## src/rtl/a429_pkg.sv

```systemverilog
// rtl/a429_pkg.sv - shared types, field positions and parity helper for the ARINC429 tx scheduler
package a429_pkg;

  typedef enum logic [1:0] {
    ST_IDLE,
    ST_WAIT_BUSY,
    ST_SEND,
    ST_GAP
  } state_t;

  localparam logic [1:0] SRC_MAN  = 2'd0;
  localparam logic [1:0] SRC_PER  = 2'd1;
  localparam logic [1:0] SRC_ECHO = 2'd2;

  localparam int LABEL_LSB = 0;
  localparam int LABEL_MSB = 7;
  localparam int DATA_LSB  = 8;
  localparam int DATA_MSB  = 30;
  localparam int PAR_BIT   = 31;

  localparam int GAP_W = 16;
  localparam int BTO_W = 16;

  // Parity bit that makes the popcount of the whole 32-bit word odd.
  function automatic logic odd_parity(input logic [30:0] body);
    return ~^body;
  endfunction

  function automatic logic [31:0] build_word(input logic [7:0] label, input logic [22:0] data);
    logic [31:0] w;
    w = '0;
    w[LABEL_MSB:LABEL_LSB] = label;
    w[DATA_MSB:DATA_LSB] = data;
    w[PAR_BIT] = odd_parity(w[30:0]);
    return w;
  endfunction

endpackage

```

## src/rtl/a429_tx_sched_if.sv

```systemverilog
// rtl/a429_tx_sched_if.sv - source request and serializer handshake bundle
interface a429_tx_sched_if;
  logic [2:0]  req;
  logic [7:0]  label0;
  logic [7:0]  label1;
  logic [7:0]  label2;
  logic [22:0] data0;
  logic [22:0] data1;
  logic [22:0] data2;
  logic [2:0]  gnt;
  logic [31:0] tx_word;
  logic        tx_start;
  logic        tx_rate;
  logic        tx_busy;

  modport master (
    output req, label0, label1, label2, data0, data1, data2, tx_busy,
    input  gnt, tx_word, tx_start, tx_rate
  );

  modport slave (
    input  req, label0, label1, label2, data0, data1, data2, tx_busy,
    output gnt, tx_word, tx_start, tx_rate
  );
endinterface

```

## src/rtl/a429_rr_arb.sv

```systemverilog
// rtl/a429_rr_arb.sv - combinational 3-way round-robin arbiter starting at pointer rr
module a429_rr_arb
  import a429_pkg::*;
(
  input  logic [2:0] req,
  input  logic [1:0] rr,
  output logic [2:0] gnt,
  output logic [1:0] idx,
  output logic       any
);

  always_comb begin
    logic       found;
    logic [2:0] sum;
    logic [1:0] cand;
    gnt   = '0;
    idx   = SRC_MAN;
    found = 1'b0;
    sum   = '0;
    cand  = '0;
    for (int k = 0; k < 3; k++) begin
      sum  = {1'b0, rr} + 3'(k);
      cand = (sum >= 3'd3) ? 2'(sum - 3'd3) : sum[1:0];
      if (!found && req[cand]) begin
        found     = 1'b1;
        gnt[cand] = 1'b1;
        idx       = cand;
      end
    end
    any = |req;
  end

endmodule

```

## src/rtl/a429_tx_sched.sv

```systemverilog
// rtl/a429_tx_sched.sv - arbitrates three word sources onto the ARINC429 serializer with busy tracking and inter-word gap
module a429_tx_sched
  import a429_pkg::*;
#(
  parameter int GAP_HI  = 2000,
  parameter int GAP_LO  = 16000,
  parameter int BUSY_TO = 8
) (
  input  logic                 clk,
  input  logic                 rst_n,
  input  logic                 en,
  input  logic                 rate_sel,
  a429_tx_sched_if.slave       bus,
  output logic                 to_err,
  output logic [15:0]          word_cnt
);

  state_t             state;
  state_t             state_nxt;
  logic [1:0]         rr;
  logic [GAP_W-1:0]   gap_cnt;
  logic [BTO_W-1:0]   bto_cnt;

  logic [2:0]         arb_gnt;
  logic [1:0]         arb_idx;
  logic               arb_any;
  logic [7:0]         sel_label;
  logic [22:0]        sel_data;
  logic               grant;
  logic               busy_timeout;
  logic               send_done;
  logic [GAP_W-1:0]   gap_load;

  a429_rr_arb u_arb (
    .req (bus.req),
    .rr  (rr),
    .gnt (arb_gnt),
    .idx (arb_idx),
    .any (arb_any)
  );

  always_comb begin
    sel_label = bus.label0;
    sel_data  = bus.data0;
    case (arb_idx)
      SRC_PER: begin
        sel_label = bus.label1;
        sel_data  = bus.data1;
      end
      SRC_ECHO: begin
        sel_label = bus.label2;
        sel_data  = bus.data2;
      end
      default: ;
    endcase
  end

  assign grant        = (state == ST_IDLE) && en && arb_any;
  assign busy_timeout = (state == ST_WAIT_BUSY) && !bus.tx_busy && (bto_cnt == BTO_W'(BUSY_TO - 1));
  assign send_done    = (state == ST_SEND) && !bus.tx_busy;
  // Gap follows the rate the word was actually sent at, not the live selector.
  assign gap_load     = bus.tx_rate ? GAP_W'(GAP_HI) : GAP_W'(GAP_LO);

  always_comb begin
    state_nxt = state;
    case (state)
      ST_IDLE:      if (grant) state_nxt = ST_WAIT_BUSY;
      ST_WAIT_BUSY: begin
        if (bus.tx_busy)       state_nxt = ST_SEND;
        else if (busy_timeout) state_nxt = ST_GAP;
      end
      ST_SEND:      if (!bus.tx_busy) state_nxt = ST_GAP;
      ST_GAP:       if (gap_cnt <= GAP_W'(1)) state_nxt = ST_IDLE;
      default:      state_nxt = ST_IDLE;
    endcase
  end

  always_ff @(posedge clk or negedge rst_n) begin
    if (!rst_n) begin
      state        <= ST_IDLE;
      rr           <= SRC_MAN;
      gap_cnt      <= '0;
      bto_cnt      <= '0;
      bus.gnt      <= '0;
      bus.tx_start <= 1'b0;
      bus.tx_word  <= '0;
      bus.tx_rate  <= 1'b0;
      to_err       <= 1'b0;
      word_cnt     <= '0;
    end else begin
      state        <= state_nxt;
      bus.gnt      <= '0;
      bus.tx_start <= 1'b0;
      to_err       <= 1'b0;
      if (grant) begin
        bus.gnt      <= arb_gnt;
        bus.tx_start <= 1'b1;
        bus.tx_word  <= build_word(sel_label, sel_data);
        bus.tx_rate  <= rate_sel;
        rr           <= (arb_idx == SRC_ECHO) ? SRC_MAN : arb_idx + 2'd1;
        bto_cnt      <= '0;
      end
      if ((state == ST_WAIT_BUSY) && !bus.tx_busy && !busy_timeout) begin
        bto_cnt <= bto_cnt + BTO_W'(1);
      end
      if (busy_timeout) begin
        to_err  <= 1'b1;
        gap_cnt <= gap_load;
      end
      if (send_done) begin
        word_cnt <= word_cnt + 16'd1;
        gap_cnt  <= gap_load;
      end
      if (state == ST_GAP) begin
        gap_cnt <= gap_cnt - GAP_W'(1);
      end
    end
  end

endmodule

```

## src/flat_wrapper.sv

```systemverilog
// flat-port wrapper written by rule: the top's interface ports become plain ports
module a429_tx_sched_flat import a429_pkg::*;
#(
  parameter int GAP_HI  = 2000,
  parameter int GAP_LO  = 16000,
  parameter int BUSY_TO = 8
)
  (clk, rst_n, en, rate_sel, to_err, word_cnt, bus_req, bus_label0, bus_label1, bus_label2, bus_data0, bus_data1, bus_data2, bus_tx_busy, bus_gnt, bus_tx_word, bus_tx_start, bus_tx_rate);
  a429_tx_sched_if bus_i ();
  input  logic clk;
  input  logic rst_n;
  input  logic en;
  input  logic rate_sel;
  output logic to_err;
  output logic [15:0] word_cnt;
  input wire logic [$bits(bus_i.req)-1:0] bus_req;
  input wire logic [$bits(bus_i.label0)-1:0] bus_label0;
  input wire logic [$bits(bus_i.label1)-1:0] bus_label1;
  input wire logic [$bits(bus_i.label2)-1:0] bus_label2;
  input wire logic [$bits(bus_i.data0)-1:0] bus_data0;
  input wire logic [$bits(bus_i.data1)-1:0] bus_data1;
  input wire logic [$bits(bus_i.data2)-1:0] bus_data2;
  input wire logic [$bits(bus_i.tx_busy)-1:0] bus_tx_busy;
  output wire logic [$bits(bus_i.gnt)-1:0] bus_gnt;
  output wire logic [$bits(bus_i.tx_word)-1:0] bus_tx_word;
  output wire logic [$bits(bus_i.tx_start)-1:0] bus_tx_start;
  output wire logic [$bits(bus_i.tx_rate)-1:0] bus_tx_rate;
  assign bus_i.req = bus_req;
  assign bus_i.label0 = bus_label0;
  assign bus_i.label1 = bus_label1;
  assign bus_i.label2 = bus_label2;
  assign bus_i.data0 = bus_data0;
  assign bus_i.data1 = bus_data1;
  assign bus_i.data2 = bus_data2;
  assign bus_i.tx_busy = bus_tx_busy;
  assign bus_gnt = bus_i.gnt;
  assign bus_tx_word = bus_i.tx_word;
  assign bus_tx_start = bus_i.tx_start;
  assign bus_tx_rate = bus_i.tx_rate;
  a429_tx_sched #(.GAP_HI(GAP_HI), .GAP_LO(GAP_LO), .BUSY_TO(BUSY_TO)) u_core (.clk(clk), .rst_n(rst_n), .en(en), .rate_sel(rate_sel), .bus(bus_i), .to_err(to_err), .word_cnt(word_cnt));
endmodule
```

## config.mk

```make
export PLATFORM = asap7
export DESIGN_NAME = a429_tx_sched_flat
export DESIGN_NICKNAME = d
export VERILOG_FILES = /design/src/rtl/a429_pkg.sv /design/src/rtl/a429_tx_sched_if.sv /design/src/rtl/a429_rr_arb.sv /design/src/rtl/a429_tx_sched.sv /design/src/flat_wrapper.sv
export SDC_FILE = /design/constraint.sdc
export NUM_CORES = 1
export LEC_CHECK = 0
export ABC_AREA = 0
export BUFFER_PORTS_ARGS = -buffer_cell BUFx4_ASAP7_75t_R
export CORE_MARGIN = 1.5
export CORE_UTILIZATION = 49
export CORNER = BC
export DETAILED_ROUTE_END_ITERATION = 8
export HOLD_SLACK_MARGIN = 6.0
export PLACE_DENSITY = 0.78
export SYNTH_ARGS = -nofsm -noshare
export SYNTH_HDL_FRONTEND = slang
export SYNTH_SLANG_ARGS = --single-unit
```

## constraint.sdc

```tcl
# times in ps, capacitances in fF
create_clock -name clk -period 325 [get_ports clk]
set_input_delay 65 -clock clk [delete_from_list [all_inputs] [get_ports clk]]
set_output_delay 65 -clock clk [all_outputs]
set_load 3 [all_outputs]
```

; ---- Yosys cells after proc, flatten, opt, wreduce, memory -nomap -nowiden
; Index checks and enable logic that the tools add are counted.
[op_classes]
addsub = 9
n_reduce_logical = 21
n_eq_ne = 10
magnitude_cmp = 10
mux = 41
bitwise = 2
[ops]
columns = op, count
row1 = $mux W16, 5
row2 = $pmux W23 S2, 1
row3 = $add A16 B1 Y16 const B, 2
row4 = $reduce_xnor A31 Y1, 1
row5 = $mux W2, 12
row6 = $eq A16 B3 Y1 const B, 1
row7 = $le A16 B1 Y1 const B, 1
row8 = $pmux W8 S2, 1
row9 = $sub A16 B1 Y16 const B, 1
row10 = $mux W14, 1
row11 = $mux W3, 4
row12 = $logic_and A1 B1 Y1, 11
row13 = $mux W1, 10
row14 = $lt A2 B3 Y1 const B, 3
row15 = $pmux W2 S4, 1
row16 = $bmux W1 S2, 3
row17 = $demux W1 S2, 3
row18 = $eq A2 B2 Y1 const B, 3
row19 = $ge A2 B1 Y1 const B, 3
row20 = $ge A3 B2 Y1 const B, 2
row21 = $or A3 B3 Y3, 2
row22 = $sub A2 B2 Y2 const B, 3
row23 = $eq A2 B1 Y1 const B, 2
row24 = $logic_not A1 Y1, 4
row25 = 12 further kinds, 13
[word_totals]
inputBits = 101
elab_cells = 103
ff_bits = 90
output_inout_bits = 54

; ---- Logic depth before layout (Yosys ltp)
; Gate-level depths: netlist (run 1).
[depth]
ltp_word = 14
mapped_depth = 11
mapped_depth_nobuf = 10

; ---- Cells and area by module
; Synthesis (run 1) repeated with hierarchy kept, for this count alone.
[hier_totals]
hier_cells = 749
area_unflattened_um2 = 110.648
[modules_own_cells]
columns = module, seq_area_each_um2, cells_per_inst, instances, area_per_inst_um2
row1 = a429_tx_sched, 34.117, 734, 1, 109.219
row2 = a429_rr_arb, 0.000, 15, 1, 1.429

; ---- Worst setup path after synthesis (run 1)
; Ideal clock, no wire load.
[synth_timing]
path_kind = input-to-reg
from = in bus_tx_busy
to = reg u_core.word_cnt[15]
path_slack_ps = 10.0
t_arrival_ps = 299.6
setup_time_ps = 15.4
n_path_buf = 0
t_required_ps = 309.6
cell_stages = 9
path_cell_list = OR3x2 OR4x2 OR2x6 OR5x1 OR3x2 OR2x2 OR3x2 OR3x2 XNOR2x1
[synth_via]
elab_chain_len = 2
[synth_rtl]
columns = element, line_no
row1 = start: declaration, flat_wrapper.sv:23  ; input wire logic [$bits(bus_i.tx_busy)-1:0] bus_tx_busy;
row2 = $logic_not A1 Y1, a429_tx_sched.sv:60  ; assign send_done = (state == ST_SEND) && !bus.tx_busy;
row3 = $logic_and A1 B1 Y1, a429_tx_sched.sv:60
row4 = end signal: assignment, a429_tx_sched.sv:111  ; word_cnt <= word_cnt + 16'd1;
row5 = end: declaration, a429_tx_sched.sv:15  ; output logic [15:0] word_cnt
; No other way between the ends.
; A chain may end at the register's enable or synchronous reset.

; ---- Worst setup path after layout (run 1)
[layout_timing]
from = reg u_core.rr[1]
to = reg, netlist name u_core.bus.tx_word[31]
[layout_via]
elab_chain_len = 14
elab_cells_between_ends = 31
cone_classes = add/sub (5) / order compare (3) / eq/ne (2) / mux (16) / reduce/logical (5)
[layout_rtl]
columns = element, line_no
row1 = start: declaration, a429_tx_sched.sv:20  ; logic [1:0] rr;
row2 = start signal: assignment, a429_tx_sched.sv:100  ; rr <= (arb_idx == SRC_ECHO) ? SRC_MAN : arb_idx + 2'd1;
row3 = branches (longest 10 deep; another with $add A2 B1 Y3), --
row4 = $mux W2 *, a429_rr_arb.sv:24  ; if (!found && req[cand]) begin
row5 = $eq A2 B2 Y1 / $eq A2 B1 Y1 (equally long branches), a429_tx_sched.sv:45  ; case (arb_idx)
row6 = $pmux W8 S2 / $pmux W23 S2 (equally long branches), a429_tx_sched.sv:45
row7 = $reduce_xnor A31 Y1 *, a429_pkg.sv:26  ; return ~^body;
; Mark *: on every way between the ends. The select of a mux whose other input is x is not followed.

==> results of run 1 <==
## cell families (layout without fill, tap and decap cells)
logic type	Yosys count	in the layout	synth area share
compound gates	166	166	0.249
buf+inv	101	263	0.0698
simple gates	100	100	0.124
flops	90	90	0.450
xor+xnor	50	50	0.106
other cells	1	90	0.000577
## stage by stage
stage | power (mW) | TNS (ps) | area [um2] | hold slack, ps
floorplan | 0.501 | 0 | 79.7 | 41.0
global placement | 0.572 | -13.5 | 97.9 | 42.2
detailed placement | 0.576 | -20.5 | 97.9 | 42.5
CTS | 0.835 | 0 | 99.6 | 39.7
global route | 0.857 | 0 | 99.7 | 38.5
finish | 0.833 | 0 | 99.7 | 30.1
## registers in the layout, indices dropped and copies added (netlist names)
register,cells
u_core.bus.tx_word,32
u_core.bto_cnt,16
u_core.gap_cnt,16
u_core.word_cnt,16
u_core.bus.gnt,3
u_core.rr,2
u_core.state,2
u_core.bus.tx_rate,1
u_core.bus.tx_start,1
u_core.to_err,1
## area by class of cell
| cell class | count | area share |
|---|---|---|
| clock inverters | 4 | 0.00380 |
| repair buffers | 173 | 0.177 |
| multi-input cells | 316 | 0.364 |
| clock buffers | 11 | 0.0139 |
| inverters | 75 | 0.0332 |
| well taps | 90 | 0.0263 |
| flip-flops and latches | 90 | 0.342 |
| tie cells | 90 | 0.0395 |
## metal layers
layer | vias to the layer above | routed length, um
M7 | - | 0
M6 | 0 | 0
M5 | 0 | 87
M4 | 88 | 271
M3 | 401 | 807
M2 | 3113 | 609
M1 | 2165 | -
## how the worst min path moves through the flow
stage	from	endpoint	slack, ps
after global routing	rate_sel	u_core.bus.tx_rate	38
final	rst_n	u_core.word_cnt[10]	30
after floorplan	u_core.bto_cnt[14]	u_core.bto_cnt[14]	41
after global placement	u_core.word_cnt[15]	u_core.word_cnt[15]	42
after detailed placement	u_core.word_cnt[15]	u_core.word_cnt[15]	43
after CTS	rate_sel	u_core.bus.tx_rate	40
## worst max-delay path, stage by stage, from the launching register on
cell,delay (ps)
DFFASRHQNx1_ASAP7_75t_R,52
INVx1_ASAP7_75t_R,17
OA21x2_ASAP7_75t_R,19
AO21x1_ASAP7_75t_R,18
BUFx6f_ASAP7_75t_R,19
AO222x2_ASAP7_75t_R,42
XOR2x2_ASAP7_75t_R,26
XNOR2x2_ASAP7_75t_R,25
XNOR2x2_ASAP7_75t_R,21
XNOR2x2_ASAP7_75t_R,25
XNOR2x2_ASAP7_75t_R,21
AO21x1_ASAP7_75t_R,13
## placed cells by master, fill, tap and decap left out, drive strengths merged, types with 7 or more instances in the layout
cell type / instances
BUF: 184
DFFASRHQN: 90
TIEHI: 90
INV: 79
AO21: 59
OA21: 49
XNOR2: 41
AO222: 31
OR3: 25
NOR2: 14
AND3: 14
AND2: 14
NAND2: 12
OAI21: 12
XOR2: 9
AOI21: 7
OR2: 7
## where the power goes
part / switching (mW) / total [mW] / internal [mW] / leakage [nW]
Sequential: 0.0143 / 0.308 / 0.293 / 9.96
Clock: 0.149 / 0.265 / 0.117 / 1.44
Combinational: 0.0906 / 0.260 / 0.170 / 47.0
Total: 0.254 / 0.833 / 0.579 / 58.4
==> load_flow_metrics.sql, run 1 <==
INSERT INTO impl_metrics (metric_group, metric, value, unit) VALUES
('clock_network', 'tritoncts', 'built', ''),
('drt', 'drc_errors', '0', ''),
('sta', 'timing.fmax', '3080', 'MHz'),
('min_path', 'hold_path_class', 'input port to asynchronous set/reset pin', ''),
('power_and_ir_drop', 'irDropWorstVdd', '2810', 'uV'),
('sta', 'finClkSkew', '3.64', 'ps'),
('logic_synthesis', 'synth.yosys.seq_area_share', '0.450', ''),
('drt', 'route.vias.total', '5767', ''),
('final_layout', 'instances_no_fill', '849', ''),
('run', 'timing.max_cap.violations', '0', ''),
('global_route', 'grt_busiest_layer', 'M2', ''),
('clock_network', 'clk_pin_slew_worst_paths', '21', 'ps'),
('global_route', 'grt_util_overall', '0.0902', ''),
('sta', 'report.final.hold_viol_count', '0', ''),
('floorplan', 'core.rowCount', '45', ''),
('placed_design', 'dp_worst_setup_slack', '-14.0', 'ps'),
('worst_setup_path', 'path_class', 'flop to flop', ''),
('clock_network', 'clkSinkCount', '90', ''),
('logic_synthesis', 'synth_most_common_cell', 'DFFASRHQNx1_ASAP7_75t_R', ''),
('floorplan', 'die-area', '238', 'um2'),
('floorplan', 'start_util', '0.502', ''),
('global_route', 'maximum_number_of_pins_on_one_net_before_global_route_repair', '91', ''),
('floorplan', 'die_h', '15.4', 'um'),
('final_layout', 'area_delta_synth_final', '31.6', '%'),
('run_status', 'run_status', 'completed', ''),
('drt', 'vias_per_cell', '6.79', ''),
('placed_design', 'place.detailed.instances', '834', ''),
('drt', 'detailedRoute.firstIterationViolations', '161', ''),
('power_and_ir_drop', 'cellPowerDensity', '8350', 'nW/um2'),
('sta', 'worst_slew_margin_rel', '0.347', ''),
('final_layout', 'multi_input_gate_area_in_the_final_layout', '36.3', 'um2'),
('global_route', 'grtUsagem4', '0.0560', ''),
('logic_synthesis', 'synth.top_cells.by_area', 'DFFASRHQNx1_ASAP7_75t_R, XNOR2x2_ASAP7_75t_R, AO222x2_ASAP7_75t_R, AO21x1_ASAP7_75t_R, OA21x2_ASAP7_75t_R', ''),
('worst_setup_path', 'startpoint', 'u_core.rr[1]', ''),
('logic_synthesis', 'yosys_most_used_dff', 'DFFASRHQNx1_ASAP7_75t_R', ''),
('worst_setup_path', 'arrival', '359', 'ps'),
('worst_setup_path', 'timing.rr.start', 'u_core.rr[1]', ''),
('logic_synthesis', 'yosysTopAreaCell', 'DFFASRHQNx1_ASAP7_75t_R', ''),
('drt', 'detail_route.first_pass.iterations', '4', ''),
('floorplan', 'core_area', '151', 'um2'),
('clock_network', 'cts_hold_buf', '0', ''),
('sta', 'rsz0062_at_grt', 'no', ''),
('global_route', 'first_global_vias', '5505', ''),
('logic_synthesis', 'post-synth-top-area-fraction', '0.450', ''),
('logic_synthesis', 'synthesis.yosys.warnings', '1', ''),
('sta', 'setup_viol_count_final', '0', ''),
('sta', 'maxSlewViolCount', '0', ''),
('logic_synthesis', 'yosys_register_bits', '90', ''),
('global_route', 'globalRoute.totalOverflow', '0', ''),
('clock_network', 'cts.repair_timing.setup_buffer_count', '0', ''),
('worst_setup_path', 'worst-r2r-setup-slack', '0.2', 'ps'),
('global_route', 'groute.layer.m2.usage', '0.188', ''),
('clock_network', 'cts.path.max_buffers', '2', ''),
('worst_setup_path', 'setup.worst_path.end', 'u_core.bus.tx_word[31]', ''),
('placed_design', 'place_congestion', '0.579', ''),
('final_layout', 'insertedDiodeCount', '0', ''),
('worst_setup_path', 'critical_path.startpoint_type', 'flop', ''),
('logic_synthesis', 'mappedNetlistArea', '75.8', 'um2'),
('sta', 'finalCritPeriodShare', '0.999', ''),
('worst_setup_path', 'reg2regPathDepth', '11', ''),
('worst_setup_path', 'worstReg2RegEnd', 'u_core.bus.tx_word[31]', ''),
('floorplan', 'die-width', '15.4', 'um'),
('logic_synthesis', 'synthDistinctLibCells', '34', ''),
('final_layout', 'drive_gt1_frac', '0.464', ''),
('logic_synthesis', 'postSynth.asyncResetShare', '1.00', ''),
('drt', 'route.antenna.remaining_nets', '0', ''),
('sta', 'post-route-min-period', '325', 'ps'),
('final_layout', 'seq_area', '34.1', 'um2'),
('global_route', 'groute.layer.m3.usage', '0.167', ''),
('power_and_ir_drop', 'total_leakage_power', '58.4', 'nW'),
('sta', 'setup_ws', '0.250', 'ps');
Power figures use the tool's default switching activity.
==> run 2, diff against run 1 <==
--- a/config.mk
+++ b/config.mk
@@ -13,6 +13,7 @@
 export DETAILED_ROUTE_END_ITERATION = 8
 export HOLD_SLACK_MARGIN = 6.0
 export PLACE_DENSITY = 0.78
+export RECOVER_POWER = 25
 export SYNTH_ARGS = -nofsm -noshare
 export SYNTH_HDL_FRONTEND = slang
 export SYNTH_SLANG_ARGS = --single-unit
==> load_flow_metrics.sql, run 2 (synthesized netlist as in run 1, its figures left out) <==
INSERT INTO impl_metrics (metric_group, metric, value, unit) VALUES
('run_status', 'run_status', 'completed', ''),
('worst_setup_path', 'worst_ep_required_time', '360', 'ps'),
('sta', 'timing.setup.tns', '0', 'ps'),
('worst_setup_path', 'path_class', 'flop to flop', ''),
('placed_design', 'dp_hpwl', '1410', 'um'),
('floorplan', 'start_util', '0.502', ''),
('sta', 'maxSlewViolCount', '0', ''),
('min_path', 'hold_path_class', 'input port to flop', ''),
('drt', 'route.detailed.wl_per_inst', '2.09', 'um'),
('drt', 'wl_m2', '609', 'um'),
('floorplan', 'die_h', '15.4', 'um'),
('worst_setup_path', 'cp.buffers_inverters', '2', ''),
('sta', 'final.hold.worst_slack', '41.4', 'ps'),
('sta', 'timing.fmax', '3080', 'MHz'),
('clock_network', 'clkSinkCount', '90', ''),
('drt', 'm4WireLength', '271', 'um'),
('worst_setup_path', 'arrival', '359', 'ps'),
('clock_network', 'cts.path.max_buffers', '2', ''),
('final_layout', 'regMostFlops', 'u_core.bus.tx_word', ''),
('drt', 'detail_route.first_pass.iterations', '4', ''),
('sta', 'worst_slew_margin_rel', '0.000665', ''),
('floorplan', 'die-area', '238', 'um2'),
('drt', 'route.antenna.remaining_nets', '0', ''),
('clock_network', 'root_buffer', 'BUFx4_ASAP7_75t_R', ''),
('power_and_ir_drop', 'total_leakage_power', '58.3', 'nW'),
('final_layout', 'finalNetCount', '856', ''),
('worst_setup_path', 'cp_common_cell', 'XNOR2x2_ASAP7_75t_R', ''),
('final_layout', 'highest_count_cells_in_the_layout_ignoring_fill_and_taps', 'BUFx4_ASAP7_75t_R, DFFASRHQNx1_ASAP7_75t_R, TIEHIx1_ASAP7_75t_R, INVx1_ASAP7_75t_R, AO21x1_ASAP7_75t_R', ''),
('drt', 'route.vias.total', '5763', ''),
('global_route', 'wire_length_of_the_first_global_routing_pass', '2820', 'um'),
('sta', 'rsz0062_at_grt', 'no', ''),
('clock_network', 'number_of_buffers_added_by_the_clock_tree_synthesis_step', '9', ''),
('drt', 'drc_errors', '0', ''),
('clock_network', 'clkLatencyLatePin', '49', 'ps'),
('worst_setup_path', 'critical_path.endpoint_type', 'flop', ''),
('final_layout', 'post-route-util', '0.661', ''),
('final_layout', 'insertedDiodeCount', '0', ''),
('final_layout', 'drive_gt1_frac', '0.464', ''),
('worst_setup_path', 'crit_path_cell_trace', 'INVx1, OA21x2, AO21x1, BUFx6f, AO222x2, XOR2x2, XNOR2x2, XNOR2x2, XNOR2x2, XNOR2x2, AO21x1', ''),
('run', 'timing.max_cap.violations', '0', ''),
('worst_setup_path', 'critical_path.max_fanout', '31', ''),
('power_and_ir_drop', 'power.switching_fraction', '0.304', ''),
('global_route', 'globalRoute.totalOverflow', '0', ''),
('floorplan', 'core_area', '151', 'um2'),
('clock_network', 'cts.repair_timing.setup_buffer_count', '0', ''),
('clock_network', 'cts_max_level', '3', ''),
('power_and_ir_drop', 'reg_power_frac', '0.370', ''),
('floorplan', 'die-width', '15.4', 'um'),
('global_route', 'maximum_number_of_pins_on_one_net_before_global_route_repair', '91', ''),
('final_layout', 'fill_cells', '788', ''),
('sta', 'finClkSkew', '3.64', 'ps'),
('drt', 'detailedRoute.firstIterationViolations', '161', ''),
('power_and_ir_drop', 'pwr-share-comb', '0.312', ''),
('power_and_ir_drop', 'cellPowerDensity', '8360', 'nW/um2'),
('drt', 'routed_wl', '1780', 'um'),
('floorplan', 'ios', '155', ''),
('worst_setup_path', 'critPathTopFamily', 'XOR/XNOR gates', ''),
('clock_network', 'tritoncts', 'built', ''),
('sta', 'finalCritPeriodShare', '0.999', ''),
('final_layout', 'mostFrequentLayoutCell', 'BUFx4_ASAP7_75t_R', ''),
('placed_design', 'place_congestion', '0.579', ''),
('final_layout', 'largest_register_ffs', '32', ''),
('sta', 'post-route-min-period', '325', 'ps'),
('worst_setup_path', 'critical_path.startpoint_type', 'flop', ''),
('sta', 'report.final.hold_viol_count', '0', ''),
('power_and_ir_drop', 'net-switching-power', '0.254', 'mW'),
('global_route', 'first_global_vias', '5505', ''),
('worst_setup_path', 'slowest_stage', 'DFFASRHQNx1_ASAP7_75t_R', ''),
('floorplan', 'core.rowCount', '45', ''),
('sta', 'worstMarginPinSlew', '320', 'ps'),
('drt', 'vias_per_cell', '6.79', ''),
('power_and_ir_drop', 'irDropWorstVdd', '2810', 'uV'),
('clock_network', 'clk_pin_slew_worst_paths', '21', 'ps'),
('final_layout', 'area_delta_synth_final', '31.6', '%'),
('sta', 'setup_viol_count_final', '0', ''),
('drt', 'routed-wl-m3', '807', 'um'),
('power_and_ir_drop', 'clock_share_of_power', '0.318', ''),
('clock_network', 'cts_hold_buf', '0', ''),
('power_and_ir_drop', 'intPower', '0.580', 'mW'),
('global_route', 'grt_util_overall', '0.0902', ''),
('worst_setup_path', 'timing.critical_path.slowest_cell_delay', '52', 'ps'),
('placed_design', 'port_buffers', '154', '');
run 2: cell types whose count changed in the layout (fill, tap and decap cells not counted):
cell,change
BUFx2_ASAP7_75t_R,+1
BUFx4_ASAP7_75t_R,-1
run 2: path summary, 6_finish.rpt:
path / start / to / slack, ps / depth (start not counted)
worst max-delay path: u_core.rr[1] / u_core.bus.tx_word[31] / 0.2 / 11
worst min-delay path: rate_sel / u_core.bus.tx_rate / 41 / 3
worst max register to register: u_core.rr[1] / u_core.bus.tx_word[31] / 0.2 / 11
worst min register to register: u_core.word_cnt[15] / u_core.word_cnt[15] / 42 / 2
max in group asynchronous: rst_n / u_core.bus.tx_word[6] / 185 / 1
min in group asynchronous: rst_n / u_core.word_cnt[9] / 64 / 1
run 2: cell type report:
| class | instances | area [um2] | share of cell area |
|---|---|---|---|
| multi-input cells | 316 | 36.3 | 0.364 |
| inverters | 75 | 3.31 | 0.0332 |
| clock inverters | 4 | 0.379 | 0.00380 |
| well taps | 90 | 2.62 | 0.0263 |
| clock buffers | 11 | 1.39 | 0.0139 |
| repair buffers | 173 | 17.6 | 0.177 |
| flip-flops and latches | 90 | 34.1 | 0.342 |
| tie cells | 90 | 3.94 | 0.0395 |
run 2: timing repair:
| item | 4_1_cts | 5_1_grt |
|---|---|---|
| setup endpoints to repair | 0 | 1 |
| gates resized for setup | 0 | 1 |
| endpoints found under the hold margin | 0 | 0 |
run 2: per-stage QoR:
| stage | area [um2] | setup slack (ps) | total power, mW | std cells |
|---|---|---|---|---|
| final | 99.7 | 0.250 | 0.834 | 849 |
| after global routing | 99.7 | 0.458 | 0.858 | 849 |
| after CTS | 99.6 | 8.98 | 0.835 | 849 |
| after detailed placement | 97.9 | -14.0 | 0.576 | 834 |
| after global placement | 97.9 | -10.5 | 0.572 | 834 |
| after floorplan | 79.7 | 10.0 | 0.501 | 597 |
run 2: per-layer routing:
metal / GRT usage / share of wire
M5: 0.0336 / 0.049
M3: 0.167 / 0.45
M6: 0 / 0
M4: 0.0560 / 0.15
M7: 0 / 0
M2: 0.188 / 0.34
run 2: tightest hold or removal path, delay by kind of cell:
kind            cells  cell delay [ps]
buf+inv             1               16
compound gates      1               12
simple gates        1               11
run 2: power groups by stage:
| stage | Sequential (mW) | Combinational [mW] | Clock (mW) |
|---|---|---|---|
| 2_1_floorplan | 0.314 | 0.187 | 0 |
| 3_3_place_gp | 0.316 | 0.256 | 0 |
| 3_5_place_dp | 0.316 | 0.260 | 0 |
| 4_1_cts | 0.308 | 0.260 | 0.268 |
| 5_1_grt | 0.309 | 0.270 | 0.279 |
| 6_report | 0.308 | 0.260 | 0.265 |
